$ cat config.mk
export PLATFORM = ihp-sg13g2
export DESIGN_NAME = fd_fetch_flat
export DESIGN_NICKNAME = d
export VERILOG_FILES = /design/src/rtl/fd_pkg.sv /design/src/rtl/fd_fetch_if.sv /design/src/rtl/fd_circle_offset.sv /design/src/rtl/fd_fetch.sv /design/src/flat_wrapper.sv
export SDC_FILE = /design/constraint.sdc
export NUM_CORES = 1
export LEC_CHECK = 0
export BUFFER_PORTS_ARGS = -buffer_cell sg13g2_buf_2
export CAP_MARGIN = 20
export CORE_ASPECT_RATIO = 1.75
export CORE_MARGIN = 20
export CORE_UTILIZATION = 48
export CTS_CLUSTER_SIZE = 8
export DETAILED_ROUTE_END_ITERATION = 6
export PLACE_DENSITY = 0.76
export SLEW_MARGIN = 25
export SYNTH_ARGS = -nofsm -noshare
export SYNTH_HDL_FRONTEND = slang
export SYNTH_SLANG_ARGS = --single-unit
$ cat constraint.sdc
create_clock -name clock -period 2.75 [get_ports clock]
set_input_delay 0.1375 -clock clock [delete_from_list [all_inputs] [get_ports clock]]
set_output_delay 0.1375 -clock clock [all_outputs]
set_load 0.03 [all_outputs]
$ cat src/rtl/fd_pkg.sv
// Shared types and constants for the FAST9 fetch controller.
package fd_pkg;

    typedef enum logic [2:0] {
        IDLE,
        FETCH,
        DRAIN,
        PRESENT,
        DONE
    } fetchState_t;

    // Register-file write select meaning "no write this cycle"
    localparam logic [4:0] REG_NONE = 5'd31;

    // Reads per centre: the centre itself plus 16 circle points
    localparam int N_PTS = 17;

    // Radius-3 Bresenham circle, entry i is read index k = i + 1
    localparam int CIRCLE_DX [16] = '{ 0,  1,  2,  3,  3,  3,  2,  1,
                                       0, -1, -2, -3, -3, -3, -2, -1};
    localparam int CIRCLE_DY [16] = '{-3, -3, -2, -1,  0,  1,  2,  3,
                                       3,  3,  2,  1,  0, -1, -2, -3};

endpackage

$ cat src/rtl/fd_fetch_if.sv
// Bus between the fetch controller and its surroundings: SRAM read port,
// register-file steering, datapath handshake and frame control.
interface fd_fetch_if #(
    parameter int ADDR_W = 12
);
    logic              start;
    logic [ADDR_W-1:0] sramAddr;
    logic              sramRe;
    logic [4:0]        regAddr;
    logic              readen;
    logic [7:0]        curX;
    logic [7:0]        curY;
    logic              dpAck;
    logic              busy;
    logic              done;

    modport master (
        input  start, dpAck,
        output sramAddr, sramRe, regAddr, readen, curX, curY, busy, done
    );

    modport slave (
        output start, dpAck,
        input  sramAddr, sramRe, regAddr, readen, curX, curY, busy, done
    );
endinterface

$ cat src/rtl/fd_circle_offset.sv
// Combinational read index -> signed (dx,dy) offset lookup.
// Index 0 is the centre; anything past the last circle point maps to (0,0).
module fd_circle_offset
    import fd_pkg::*;
(
    input  logic [4:0]        kIdx_i,
    output logic signed [2:0] dx_o,
    output logic signed [2:0] dy_o
);

    // Table lookup with the centre and out-of-range indices at zero offset
    always_comb begin
        dx_o = 3'sd0;
        dy_o = 3'sd0;
        if (kIdx_i != 5'd0 && kIdx_i < 5'(N_PTS)) begin
            dx_o = 3'(CIRCLE_DX[4'(kIdx_i - 5'd1)]);
            dy_o = 3'(CIRCLE_DY[4'(kIdx_i - 5'd1)]);
        end
    end

endmodule

$ cat src/rtl/fd_fetch.sv
// FAST9 fetch controller: scans centres raster-wise, issues the 17 SRAM
// reads per centre, steers returned bytes into the register file and
// presents the filled register file to the segment-test datapath.
module fd_fetch
    import fd_pkg::*;
#(
    parameter int IMG_W  = 64,
    parameter int IMG_H  = 64,
    parameter int ADDR_W = 12
) (
    input  logic       clock,
    input  logic       nReset,
    fd_fetch_if.master bus
);

    localparam logic [7:0] X_FIRST = 8'd3;
    localparam logic [7:0] Y_FIRST = 8'd3;
    localparam logic [7:0] X_LAST  = 8'(IMG_W - 4);
    localparam logic [7:0] Y_LAST  = 8'(IMG_H - 4);

    fetchState_t       state_q;
    logic [4:0]        k_q;
    logic [7:0]        x_q;
    logic [7:0]        y_q;
    logic [ADDR_W-1:0] sramAddr_q;
    logic              sramRe_q;
    logic [4:0]        regAddr_q;
    logic              readen_q;
    logic [7:0]        curX_q;
    logic [7:0]        curY_q;
    logic              busy_q;
    logic              done_q;

    logic [7:0]        xNext_d;
    logic [7:0]        yNext_d;
    logic [4:0]        lookK_d;
    logic [7:0]        lookX_d;
    logic [7:0]        lookY_d;
    logic [ADDR_W-1:0] rowAddr_d;
    logic [ADDR_W-1:0] addr_d;
    logic signed [2:0] dx;
    logic signed [2:0] dy;
    logic              isLast;

    assign isLast = (x_q == X_LAST) && (y_q == Y_LAST);

    // Raster advance: x fastest, wrapping to the first column of the next row
    always_comb begin
        xNext_d = x_q + 8'd1;
        yNext_d = y_q;
        if (x_q == X_LAST) begin
            xNext_d = X_FIRST;
            yNext_d = y_q + 8'd1;
        end
    end

    // Pick which (k, x, y) the address adder works on for the read issued next
    always_comb begin
        lookK_d = k_q + 5'd1;
        lookX_d = x_q;
        lookY_d = y_q;
        case (state_q)
            IDLE: begin
                lookK_d = 5'd0;
                lookX_d = X_FIRST;
                lookY_d = Y_FIRST;
            end
            PRESENT: begin
                lookK_d = 5'd0;
                lookX_d = xNext_d;
                lookY_d = yNext_d;
            end
            default: ;
        endcase
    end

    fd_circle_offset uOffset (
        .kIdx_i (lookK_d),
        .dx_o   (dx),
        .dy_o   (dy)
    );

    // Linear SRAM address; signed offsets are sign-extended to the address width
    always_comb begin
        rowAddr_d = ADDR_W'(lookY_d) + ADDR_W'(dy);
        addr_d    = rowAddr_d * ADDR_W'(IMG_W) + ADDR_W'(lookX_d) + ADDR_W'(dx);
    end

    // Control FSM with all outputs registered alongside the state
    always_ff @(posedge clock or negedge nReset) begin
        if (!nReset) begin
            state_q    <= IDLE;
            k_q        <= 5'd0;
            x_q        <= 8'd0;
            y_q        <= 8'd0;
            sramAddr_q <= '0;
            sramRe_q   <= 1'b0;
            regAddr_q  <= REG_NONE;
            readen_q   <= 1'b0;
            curX_q     <= 8'd0;
            curY_q     <= 8'd0;
            busy_q     <= 1'b0;
            done_q     <= 1'b0;
        end else begin
            done_q <= 1'b0;
            case (state_q)
                IDLE: begin
                    if (bus.start) begin
                        state_q    <= FETCH;
                        k_q        <= 5'd0;
                        x_q        <= X_FIRST;
                        y_q        <= Y_FIRST;
                        sramAddr_q <= addr_d;
                        sramRe_q   <= 1'b1;
                        busy_q     <= 1'b1;
                    end
                end
                FETCH: begin
                    regAddr_q <= k_q;
                    if (k_q == 5'(N_PTS - 1)) begin
                        sramRe_q <= 1'b0;
                        state_q  <= DRAIN;
                    end else begin
                        k_q        <= k_q + 5'd1;
                        sramAddr_q <= addr_d;
                    end
                end
                DRAIN: begin
                    regAddr_q <= REG_NONE;
                    readen_q  <= 1'b1;
                    curX_q    <= x_q;
                    curY_q    <= y_q;
                    state_q   <= PRESENT;
                end
                PRESENT: begin
                    if (bus.dpAck) begin
                        readen_q <= 1'b0;
                        if (isLast) begin
                            state_q <= DONE;
                        end else begin
                            x_q        <= xNext_d;
                            y_q        <= yNext_d;
                            k_q        <= 5'd0;
                            sramAddr_q <= addr_d;
                            sramRe_q   <= 1'b1;
                            state_q    <= FETCH;
                        end
                    end
                end
                DONE: begin
                    done_q  <= 1'b1;
                    busy_q  <= 1'b0;
                    state_q <= IDLE;
                end
                default: state_q <= IDLE;
            endcase
        end
    end

    assign bus.sramAddr = sramAddr_q;
    assign bus.sramRe   = sramRe_q;
    assign bus.regAddr  = regAddr_q;
    assign bus.readen   = readen_q;
    assign bus.curX     = curX_q;
    assign bus.curY     = curY_q;
    assign bus.busy     = busy_q;
    assign bus.done     = done_q;

endmodule

$ cat src/flat_wrapper.sv
// flat-port wrapper written by rule: the top's interface ports become plain ports
module fd_fetch_flat import fd_pkg::*;
#(
    parameter int IMG_W  = 64,
    parameter int IMG_H  = 64,
    parameter int ADDR_W = 12
)
  (clock, nReset, bus_start, bus_dpAck, bus_sramAddr, bus_sramRe, bus_regAddr, bus_readen, bus_curX, bus_curY, bus_busy, bus_done);
  fd_fetch_if #(.ADDR_W(ADDR_W)) bus_i ();
  input  logic clock;
  input  logic nReset;
  input wire logic [$bits(bus_i.start)-1:0] bus_start;
  input wire logic [$bits(bus_i.dpAck)-1:0] bus_dpAck;
  output wire logic [$bits(bus_i.sramAddr)-1:0] bus_sramAddr;
  output wire logic [$bits(bus_i.sramRe)-1:0] bus_sramRe;
  output wire logic [$bits(bus_i.regAddr)-1:0] bus_regAddr;
  output wire logic [$bits(bus_i.readen)-1:0] bus_readen;
  output wire logic [$bits(bus_i.curX)-1:0] bus_curX;
  output wire logic [$bits(bus_i.curY)-1:0] bus_curY;
  output wire logic [$bits(bus_i.busy)-1:0] bus_busy;
  output wire logic [$bits(bus_i.done)-1:0] bus_done;
  assign bus_i.start = bus_start;
  assign bus_i.dpAck = bus_dpAck;
  assign bus_sramAddr = bus_i.sramAddr;
  assign bus_sramRe = bus_i.sramRe;
  assign bus_regAddr = bus_i.regAddr;
  assign bus_readen = bus_i.readen;
  assign bus_curX = bus_i.curX;
  assign bus_curY = bus_i.curY;
  assign bus_busy = bus_i.busy;
  assign bus_done = bus_i.done;
  fd_fetch #(.IMG_W(IMG_W), .IMG_H(IMG_H), .ADDR_W(ADDR_W)) u_core (.clock(clock), .nReset(nReset), .bus(bus_i));
endmodule
# Yosys cells after proc, flatten, opt, wreduce, memory -nomap -nowiden
# Memories as Yosys holds them, arrays and structs flattened.
# Index checks and enable logic that the tools add are counted.
dict set report totals {
  ff_bits 61
  rom_bits 1024
  in_bits 4
  word_cells 95
  n_memories 2
}
dict set report op_classes {
  n_addsub 7
  order_cmp 2
  eq_ne 12
  muxes 43
  bitwise 1
  n_reduce_logical 16
}
# memory depth word_bits read_ports rd_clocked_by_memory_dff write_ports line
set memory_table {}
lappend memory_table {{(no name shown)} 16 32 1 0 0 fd_circle_offset.sv:17} ;# dy_o = 3'(CIRCLE_DY[4'(kIdx_i - 5'd1)]);
lappend memory_table {{(no name shown)} 16 32 1 0 0 fd_circle_offset.sv:16} ;# dx_o = 3'(CIRCLE_DX[4'(kIdx_i - 5'd1)]);
# cell n
set ops {}
lappend ops {{8-bit 2-to-1 mux} 7}
lappend ops {{12-bit 2-to-1 mux} 4}
lappend ops {{8-bit case mux with 2 select lines} 3}
lappend ops {{12-bit case mux with 3 select lines} 1}
lappend ops {{3-bit 2-to-1 mux} 10}
lappend ops {{5-bit 2-to-1 mux} 5}
lappend ops {{8-bit by 1-bit adder with 8-bit output (second input constant)} 2}
lappend ops {{8-bit by 6-bit equality test with 1-bit output (second input constant)} 2}
lappend ops {{5-bit case mux with 3 select lines} 1}
lappend ops {{12-bit adder} 1}
lappend ops {{12-bit by 8-bit adder with 12-bit output} 1}
lappend ops {{3-bit case mux with 4 select lines} 1}
lappend ops {{6-bit case mux with 2 select lines} 1}
lappend ops {{5-bit case mux with 2 select lines} 1}
lappend ops {{5-bit AND reduction} 2}
lappend ops {{2-bit inequality test (second input constant)} 4}
lappend ops {{2-bit nonzero test} 4}
lappend ops {{6-bit by 3-bit adder with 6-bit output} 1}
lappend ops {{3-bit by 2-bit equality test with 1-bit output (second input constant)} 2}
lappend ops {{1-bit 2-to-1 mux} 6}
lappend ops {{5-bit by 1-bit adder with 5-bit output (second input constant)} 1}
lappend ops {{5-bit equality test (second input constant)} 1}
lappend ops {{5-bit greater-or-equal comparator (second input constant)} 1}
lappend ops {{5-bit less-than comparator (second input constant)} 1}
lappend ops {{other kinds (15)} 18}

# Longest topological paths before layout
# Gate-level depths: netlist of run 1.
dict set report depth {
  word_depth 15
  ltp_mapped 15
}

# Hierarchy
# A second synthesis of run 1 with hierarchy kept.
dict set report hier_totals {
  hier_cells 609
  hier_area_um2 8516.3
}
# mod instances cells_per_inst area_per_inst_um2 seq_area_each_um2
set modules_own_cells {}
lappend modules_own_cells {fd_fetch 1 581 8222.4 2988.3}
lappend modules_own_cells {fd_circle_offset 1 28 293.9 0.0}

# Least setup slack after synthesis of run 1
# Ideal clock, no wire load.
dict set report synth_path {
  path_type {reg2reg}
  startpoint {reg u_core.x_q[4]}
  endpoint {reg u_core.sramAddr_q[10], in the netlist u_core.bus.sramAddr[10]}
  t_arrival_ns 2.011
  t_required_ns 2.629
  setup_slack_ns 0.618
  path_stages_with_launch 15
  n_path_buf 3
  cell_sequence {dfrbpq_1 buf_16 and2_2 and4_1 buf_8 nand3_1 a221oi_1 buf_8 or2_2 nand4_1 a221oi_1 o21ai_1 nor3_1 mux2_1 nand2b_1}
}
dict set report synth_between {
  elab_chain_cells 9
  word_cells_on_any_way 17
  classes_between {add/sub: 4; eq/ne: 2; mux: 9; reduce/logical: 2}
}
# item line
set synth_rtl {}
lappend synth_rtl {{from (decl)} fd_fetch.sv:23} ;# logic [7:0] x_q;
lappend synth_rtl {{from (signal assigned)} fd_fetch.sv:141} ;# x_q <= xNext_d;
lappend synth_rtl {{8-bit by 6-bit equality test with 1-bit output} {fd_fetch.sv:45, fd_fetch.sv:51}}
lappend synth_rtl {{8-bit 2-to-1 mux} fd_fetch.sv:51} ;# if (x_q == X_LAST) begin
lappend synth_rtl {{6-bit case mux with 2 select lines} fd_fetch.sv:62} ;# case (state_q)
lappend synth_rtl {{6-bit by 3-bit adder with 6-bit output} fd_fetch.sv:85} ;# rowAddr_d = ADDR_W'(lookY_d) + ADDR_W'(dy);
lappend synth_rtl {{12-bit by 8-bit adder with 12-bit output} fd_fetch.sv:86} ;# addr_d = rowAddr_d * ADDR_W'(IMG_W) + ADDR_W'(lookX_d) + ADDR_W'(dx);
lappend synth_rtl {{12-bit adder} fd_fetch.sv:86}
lappend synth_rtl {{12-bit 2-to-1 mux} fd_fetch.sv:138} ;# if (isLast) begin
lappend synth_rtl {{12-bit 2-to-1 mux} fd_fetch.sv:136} ;# if (bus.dpAck) begin
lappend synth_rtl {{12-bit case mux with 3 select lines} fd_fetch.sv:106} ;# case (state_q)
lappend synth_rtl {{to (signal assigned)} fd_fetch.sv:113} ;# sramAddr_q <= addr_d;
lappend synth_rtl {{to (signal assigned)} fd_fetch.sv:125} ;# sramAddr_q <= addr_d;
lappend synth_rtl {{to (signal assigned)} fd_fetch.sv:144} ;# sramAddr_q <= addr_d;
lappend synth_rtl {{to (decl)} fd_fetch.sv:25} ;# logic [ADDR_W-1:0] sramAddr_q;
# Parallel ways exist; a longest one is shown, timed or not. The select of a mux whose other input is x is not followed.
# A chain may end at the register's enable or synchronous reset.

# Final worst setup path of run 1
dict set report layout_path {
  startpoint {reg u_core.state_q[0]}
  endpoint {reg u_core.sramAddr_q[11], in the netlist u_core.bus.sramAddr[11]}
}
dict set report layout_between {
  elab_chain_cells 15
  word_cells_on_any_way 35
  classes_between {add/sub: 4; order compare: 2; eq/ne: 6; mux: 14; bitwise: 1; reduce/logical: 6; memory: 2}
}
# item line
set layout_rtl {}
lappend layout_rtl {{from (decl)} fd_fetch.sv:21} ;# fetchState_t state_q;
lappend layout_rtl {{from (signal assigned)} fd_fetch.sv:92} ;# state_q <= IDLE;
lappend layout_rtl {{from (signal assigned)} fd_fetch.sv:109} ;# state_q <= FETCH;
lappend layout_rtl {{from (signal assigned)} fd_fetch.sv:122} ;# state_q <= DRAIN;
lappend layout_rtl {{3-bit by 2-bit equality test with 1-bit output / 3-bit zero test (equally long branches)} {fd_fetch.sv:62, fd_fetch.sv:106}}
lappend layout_rtl {{2-bit OR reduction (no line)} -}
lappend layout_rtl {{5-bit 2-to-1 mux} fd_fetch.sv:62}
lappend layout_rtl {{4-bit by 1-bit subtractor with 4-bit output} {fd_circle_offset.sv:16, fd_circle_offset.sv:17}}
lappend layout_rtl {{4-bit inverter with 5-bit output (implied by the code)} {fd_circle_offset.sv:16, fd_circle_offset.sv:17}}
lappend layout_rtl {{memory read 16 x 32 bit / 5-bit greater-or-equal comparator (equally long branches)} -}
lappend layout_rtl {{3-bit 2-to-1 mux (implied by the code) (2 in series)} fd_circle_offset.sv:17}
lappend layout_rtl {{3-bit 2-to-1 mux} fd_circle_offset.sv:15} ;# if (kIdx_i != 5'd0 && kIdx_i < 5'(N_PTS)) begin
lappend layout_rtl {{6-bit by 3-bit adder with 6-bit output} fd_fetch.sv:85}
lappend layout_rtl {{12-bit by 8-bit adder with 12-bit output} fd_fetch.sv:86}
lappend layout_rtl {{12-bit adder} fd_fetch.sv:86}
lappend layout_rtl {{12-bit 2-to-1 mux} fd_fetch.sv:138}
lappend layout_rtl {{12-bit 2-to-1 mux} fd_fetch.sv:136}
lappend layout_rtl {{12-bit case mux with 3 select lines} fd_fetch.sv:106}
# Parallel ways exist; a longest one is shown, timed or not. The select of a mux whose other input is x is not followed.

==> results.yml, run 1 <==
status:
  status: "finished, violations left"
  violations: "fanout limit"
clocking:
  hold_buffers: 0
  cts_buffers: 17
  clock_path_buffers: 2
  worstSkewPairLatency_ns: 0.30
  post_cts_resized: 0
  cts_tree: "done"
  cts-root-buf: "buf_8"
  clkSlewWorstSetupHoldPaths_ns: 0.03
  cts.sinks: 61
  cts.htree.levels: 4
  cts_setup_buffers: 0
sta:
  finalHoldViolCount: 0
  finalSetupViolations: 0
  fmax_ghz: 0.408
  drv_slew: 0
  period_needed_ns: 2.45
  setup_tns_ns: 0
  rsz0062_at_grt: "false"
  skew_ns: 0.0158
  relSlewSlack: 0.862
  drv_fanout: 1
  fin_crit_sh: 0.890
  tightest_slew_ns: 0.346
setup_path:
  critPathMaxFanout: 7
  crit_path_end_kind: "flop"
  startpoint_type: "flop"
  worstPathRequired_ns: 2.92
  cpMaxStageDelayCell: "a221oi_1"
  cp_top_family: "simple AND/OR/NAND/NOR gates"
  crit_buf_inv: 1
  slowest_delay_ns: 0.27
  critPathArrivalTime_ns: 2.62
  crit_chain: "buf_1 > nor2_1 > nand2_1 > and2_1 > a221oi_1 > and3_1 > o21ai_1 > a221oi_1 > o21ai_1 > nor4_1 > nand3b_1 > nand3b_1"
  r2r_slack_ns: 0.30
  setup.worst_path.class: "flop to flop"
drt:
  dr_total_vias: 4330
  routed_wl_um: 16300
  postRouteAntennaNets: 0
  post_drt_wl_per_cell_um: 26.3
  vias_per_cell: 6.98
  drtPass1Iterations: 4
  drtIter0Drc: 353
  drc: 0
synthesis:
  synth_area_leader_cell: "dfrbpq_1"
  yosysSeqAreaShare: 0.374
  synth-seq-cells: 61
  yosys-top-cells-area: "dfrbpq_1, o21ai_1, nand2_1"
  synth-main-ff-cell: "dfrbpq_1"
  synth.top_cell.area_share: 0.374
  synth_fp_nets: 559
  syn_area_um2: 7980
  ys_types: 37
  yosys_warnings: 1
  syn_inst: 555
  syn_avg_cell_area_um2: 14.4
placed_design:
  place_inst: 594
  dp_hpwl_um: 12700
  portBuffers: 40
  place.gp.congestion: 0.500
  place_area_um2: 8080
global_routing:
  grtUsagemetal4: 0.00225
  grt_util_metal2: 0.235
  grt_pass1_vias: 3934
  grt.total_usage: 0.0781
  grt_max_degree: 17
  grt_first_pass_wirelength_um: 25600
  use_metal3: 0.0942
  grt-ovfl-total: 0
  grt-busiest-layer: "Metal2"
  antenna_found_initial: 0
final_layout:
  final_cell_mix: "nand2_1, dfrbpq_1, o21ai_1"
  finalNonFillerCells: 620
  fillers: 926
  num_antenna_cells: 0
  stdcell_area_um2: 8900
  syn2layout_area_growth_pct: 11.4
  layout-drive-gt1-share: 0.111
  mostFrequentLayoutCell: "nand2_1"
  final_nets: 623
power_and_ir_drop:
  p_comb_frac: 0.424
  switching_share: 0.341
  power_frac_seq: 0.340
  p_switching_mw: 1.74
  peakVddDrop_uv: 5550
  p_clk_frac: 0.237
  total_power_mw: 5.10
  total_leakage_power_nw: 502
  p_int_mw: 3.36
  p_per_area_nw_per_um2: 573
floorplanning:
  ioPinCount: 41
  die_y_um: 211
  start_util: 0.495
  coreArea_um2: 16100
  tap_cells: 0
  dieArea_um2: 29000
  placementRows: 44
  die_w_um: 137
run:
  max-cap-violations: 0
worst_hold_path:
  worst_hold_path_type: "primary input to flop"
[synthesized netlist by cell type, types with 8 or more instances]
library cell   n
a221oi_1       9
nor4_1         9
nand3_1       19
a22oi_1       16
nand3b_1      12
xor2_1         8
dfrbpq_1      61
nand2b_1      13
nor2_1        34
nor3_1        16
a21oi_1       36
a21o_1        11
buf_1         20
nand2_1       70
buf_8          8
nand4_1        8
xnor2_1       14
o21ai_1       58
nor2b_1        8
and2_1        19
inv_1         26
buf_4          9
buf_2         12
mux2_1        24
[worst reg2reg max path, stage by stage (launching register included)]
cell and delay (ns):
dfrbpq_1 0.21, buf_1 0.14, nor2_1 0.19, nand2_1 0.21, and2_1 0.14, a221oi_1 0.27
and3_1 0.22, o21ai_1 0.13, a221oi_1 0.22, o21ai_1 0.15, nor4_1 0.24, nand3b_1 0.13
nand3b_1 0.08
[per-layer routing]
layer,vias to the layer above,wire length [µm]
Metal5,-,0
Metal4,0,1320
Metal3,228,5880
Metal2,1996,9120
Metal1,2106,-
[cells by family (layout without fill, tap and decap cells)]
family                    Yosys count  in the layout  synth area share
AOI/OAI and AO/OA                 130            130             0.162
xor gates and xnor gates           22             22            0.0400
buffers and inverters              77            142            0.0961
muxes                              24             24            0.0545
and+or+nand+nor                   241            241             0.273
DFF                                61             61             0.374
[registers in the layout, indices dropped and copies added (netlist names)]
signal	flops
u_core.bus.busy	1
u_core.bus.curX	8
u_core.bus.curY	8
u_core.bus.done	1
u_core.bus.readen	1
u_core.bus.regAddr	5
u_core.bus.sramAddr	12
u_core.bus.sramRe	1
u_core.k_q	5
u_core.state_q	3
u_core.x_q	8
u_core.y_q	8
[power by group through the flow]
| stage | Clock, mW | Combinational [mW] | Sequential, mW |
|---|---|---|---|
| 2_1_floorplan | 0 | 1.69 | 1.75 |
| 3_3_place_gp | 0 | 2.05 | 1.73 |
| 3_5_place_dp | 0 | 2.11 | 1.74 |
| 4_1_cts | 1.22 | 2.13 | 1.73 |
| 5_1_grt | 1.27 | 2.37 | 1.76 |
| 6_report | 1.21 | 2.16 | 1.73 |
[final cells by class]
cell class / instances / area (µm²) / share of cell area
Multi-Input combinational cell: 417 / 4230 / 0.475
Sequential cell: 61 / 2990 / 0.336
Clock inverter: 3 / 16.3 / 0.00184
Clock buffer: 17 / 749 / 0.0842
Inverter: 27 / 149 / 0.0167
Timing Repair Buffer: 95 / 766 / 0.0861
[final timing paths]
kind,start,endpoint,depth (start not counted)
worst max register to register,u_core.state_q[0],u_core.bus.sramAddr[11],12
max in group asynchronous,nReset,u_core.state_q[2],4
worst min-delay path,bus_start,u_core.state_q[0],3
worst min register to register,u_core.bus.sramAddr[1],u_core.bus.sramAddr[1],2
min in group asynchronous,nReset,u_core.y_q[1],2
worst max-delay path,u_core.state_q[0],u_core.bus.sramAddr[11],12
[metrics by stage]
step	hold WS (ns)	setup WS (ns)	utilization
2_1_floorplan	0.235	0.618	-
3_3_place_gp	0.274	0.395	0.501
3_5_place_dp	0.277	0.283	0.501
4_1_cts	0.0259	0.248	0.549
5_1_grt	0.0287	0.0728	0.552
6_report	0.0486	0.302	0.552
(Power assumes the default switching activity.)
==> run 2, diff against run 1 <==
--- a/config.mk
+++ b/config.mk
@@ -7,12 +7,14 @@
 export LEC_CHECK = 0
 export BUFFER_PORTS_ARGS = -buffer_cell sg13g2_buf_2
 export CAP_MARGIN = 20
+export CELL_PAD_IN_SITES_DETAIL_PLACEMENT = 0
+export CELL_PAD_IN_SITES_GLOBAL_PLACEMENT = 1
 export CORE_ASPECT_RATIO = 1.75
 export CORE_MARGIN = 20
 export CORE_UTILIZATION = 48
 export CTS_CLUSTER_SIZE = 8
 export DETAILED_ROUTE_END_ITERATION = 6
-export PLACE_DENSITY = 0.76
+export PLACE_DENSITY = 0.91
 export SLEW_MARGIN = 25
 export SYNTH_ARGS = -nofsm -noshare
 export SYNTH_HDL_FRONTEND = slang
==> constraint.sdc (replaced) <==
create_clock -name clock -period 2.75 [get_ports clock]
set_input_delay 0.1375 -clock clock [delete_from_list [all_inputs] [get_ports clock]]
set_output_delay 0.1375 -clock clock [all_outputs]
set_load 0.02 [all_outputs]
==> run 2 against run 1 <==
Setup slack got worse by 0.031 ns. Flip-flop and latch count unchanged. First-iteration DRC count down 2.5%. Core utilization grew 0.34 points. Fmax is 1.3% lower. Clock skew decreased by 0.0079 ns. The flow still finishes with violations (fanout limit). Wire length fell by 2.3%. Sequential power hardly changed. Combinational power fell by 2%. Via count decreased by 2.6%.
==> results.yml, run 2 (same netlist as run 1, synthesis figures left out) <==
floorplanning:
  die_w_um: 137
  ioPinCount: 41
  dieArea_um2: 29000
  die_y_um: 211
  start_util: 0.495
  placementRows: 44
  tap_cells: 0
  coreArea_um2: 16100
global_routing:
  antenna_found_initial: 0
  grt_max_degree: 17
  grt_first_pass_wirelength_um: 25800
  grt.total_usage: 0.0782
  grt-ovfl-total: 0
  grt_pass1_vias: 3930
sta:
  drv_slew: 0
  finalHoldViolCount: 0
  finalSetupViolations: 0
  fmax_ghz: 0.403
  fin_crit_sh: 0.902
  period_needed_ns: 2.48
  rsz0062_at_grt: "false"
  tightest_slew_ns: 0.367
  relSlewSlack: 0.854
  drv_fanout: 1
  skew_ns: 0.00785
  setup_tns_ns: 0
clocking:
  cts.sinks: 61
  cts_tree: "done"
  clkSlewWorstSetupHoldPaths_ns: 0.03
  cts.htree.levels: 4
  clock_path_buffers: 2
  cts-root-buf: "buf_8"
  worstSkewPairLatency_ns: 0.30
  cts_buffers: 17
drt:
  vias_per_cell: 6.75
  wl_metal4_um: 1180
  wl_metal3_um: 5760
  post_drt_wl_per_cell_um: 25.5
  postRouteAntennaNets: 0
  dr_total_vias: 4217
  drtPass1Iterations: 4
  wl_metal2_um: 8930
  routed_wl_um: 15900
  drtIter0Drc: 344
  drc: 0
status:
  violations: "fanout limit"
  status: "finished, violations left"
placed_design:
  dp_hpwl_um: 12400
  place.gp.congestion: 0.498
  portBuffers: 40
final_layout:
  final_nets: 628
  mostFrequentLayoutCell: "nand2_1"
  syn2layout_area_growth_pct: 12.1
  final_util: 0.555
  final_cell_mix: "nand2_1, dfrbpq_1, o21ai_1"
  layout-drive-gt1-share: 0.118
  largest_reg_flops: 12
  num_antenna_cells: 0
worst_hold_path:
  worst_hold_path_type: "primary input to flop"
  holdPathStages: 3
setup_path:
  startpoint_type: "flop"
  setup.worst_path.class: "flop to flop"
  crit_path_end_kind: "flop"
  slowest_delay_ns: 0.25
  crit_chain: "and2_2 > nand4_1 > buf_1 > a21oi_1 > a21oi_1 > nor4_1 > nand3_1 > or4_1 > a221oi_1 > nand3_1 > o21ai_1 > nand3b_1"
  critPathMaxFanout: 8
  cpMaxStageDelayCell: "dfrbpq_1"
  critPathArrivalTime_ns: 2.65
  worstPathRequired_ns: 2.92
  reg2reg_depth: 12
run:
  max-cap-violations: 0
power_and_ir_drop:
  total_power_mw: 5.04
  peakVddDrop_uv: 5800
  total_leakage_power_nw: 500
  p_per_area_nw_per_um2: 563
==> run 2: cell count changes in the layout (fill, tap and decap cells not counted) <==
| cell | delta |
|---|---|
| a21oi_2 | +1 |
| buf_2 | +3 |
| buf_4 | +1 |
| buf_1 | +1 |
| a21oi_1 | -1 |
==> run 2: timing repair <==
item,in CTS,in global routing
setup endpoints to repair,0,2
setup buffers,0,12
hold buffers,0,0
gates resized for setup,0,2
==> run 2: per-layer routing <==
| metal | share of wire | global-route usage |
|---|---|---|
| Metal3 | 0.36 | 0.0994 |
| Metal2 | 0.56 | 0.228 |
| Metal4 | 0.074 | 0.00290 |
| Metal5 | 0.0045 | 0 |
==> run 2: power by group <==
group          internal, mW  switching, mW
Combinational         0.927           1.18
Clock                 0.872          0.329
Sequential             1.58          0.145
Total                  3.38           1.66
==> run 2: critical path, delay by kind of cell (launching register included) <==
| family | cells | cell delay [ns] |
|---|---|---|
| flops | 1 | 0.25 |
| compound gates | 4 | 0.68 |
| buf+inv | 1 | 0.21 |
| simple gates | 7 | 1.23 |
==> run 2: final timing paths <==
| kind | start | to | slack (ns) |
|---|---|---|---|
| max | u_core.x_q[4] | u_core.bus.sramAddr[11] | 0.27 |
| min | bus_dpAck | u_core.state_q[2] | 0.07 |
| max reg2reg | u_core.x_q[4] | u_core.bus.sramAddr[11] | 0.27 |
| min reg2reg | u_core.bus.sramAddr[2] | u_core.bus.sramAddr[2] | 0.28 |
| max in group asynchronous | nReset | u_core.k_q[4] | 2.11 |
| min in group asynchronous | nReset | u_core.x_q[0] | 0.10 |
==> run 2: cell type report <==
class / instances / area (µm²)
multi-input cells: 417 / 4230
inverters: 27 / 149
flip-flops and latches: 61 / 2990
clock inverters: 3 / 16.3
repair buffers: 100 / 815
fillers: 908 / 7180
clock buffers: 17 / 749
==> run 2: stage by stage <==
stage | hold slack [ns] | area, µm² | setup slack (ns) | instances
after floorplan | 0.235 | 7980 | 0.618 | 555
after global placement | 0.273 | 8080 | 0.318 | 593
after detailed placement | 0.275 | 8080 | 0.252 | 593
after CTS | 0.0485 | 8840 | 0.238 | 613
after global routing | 0.0496 | 8950 | 0.00693 | 625
final | 0.0685 | 8950 | 0.270 | 625
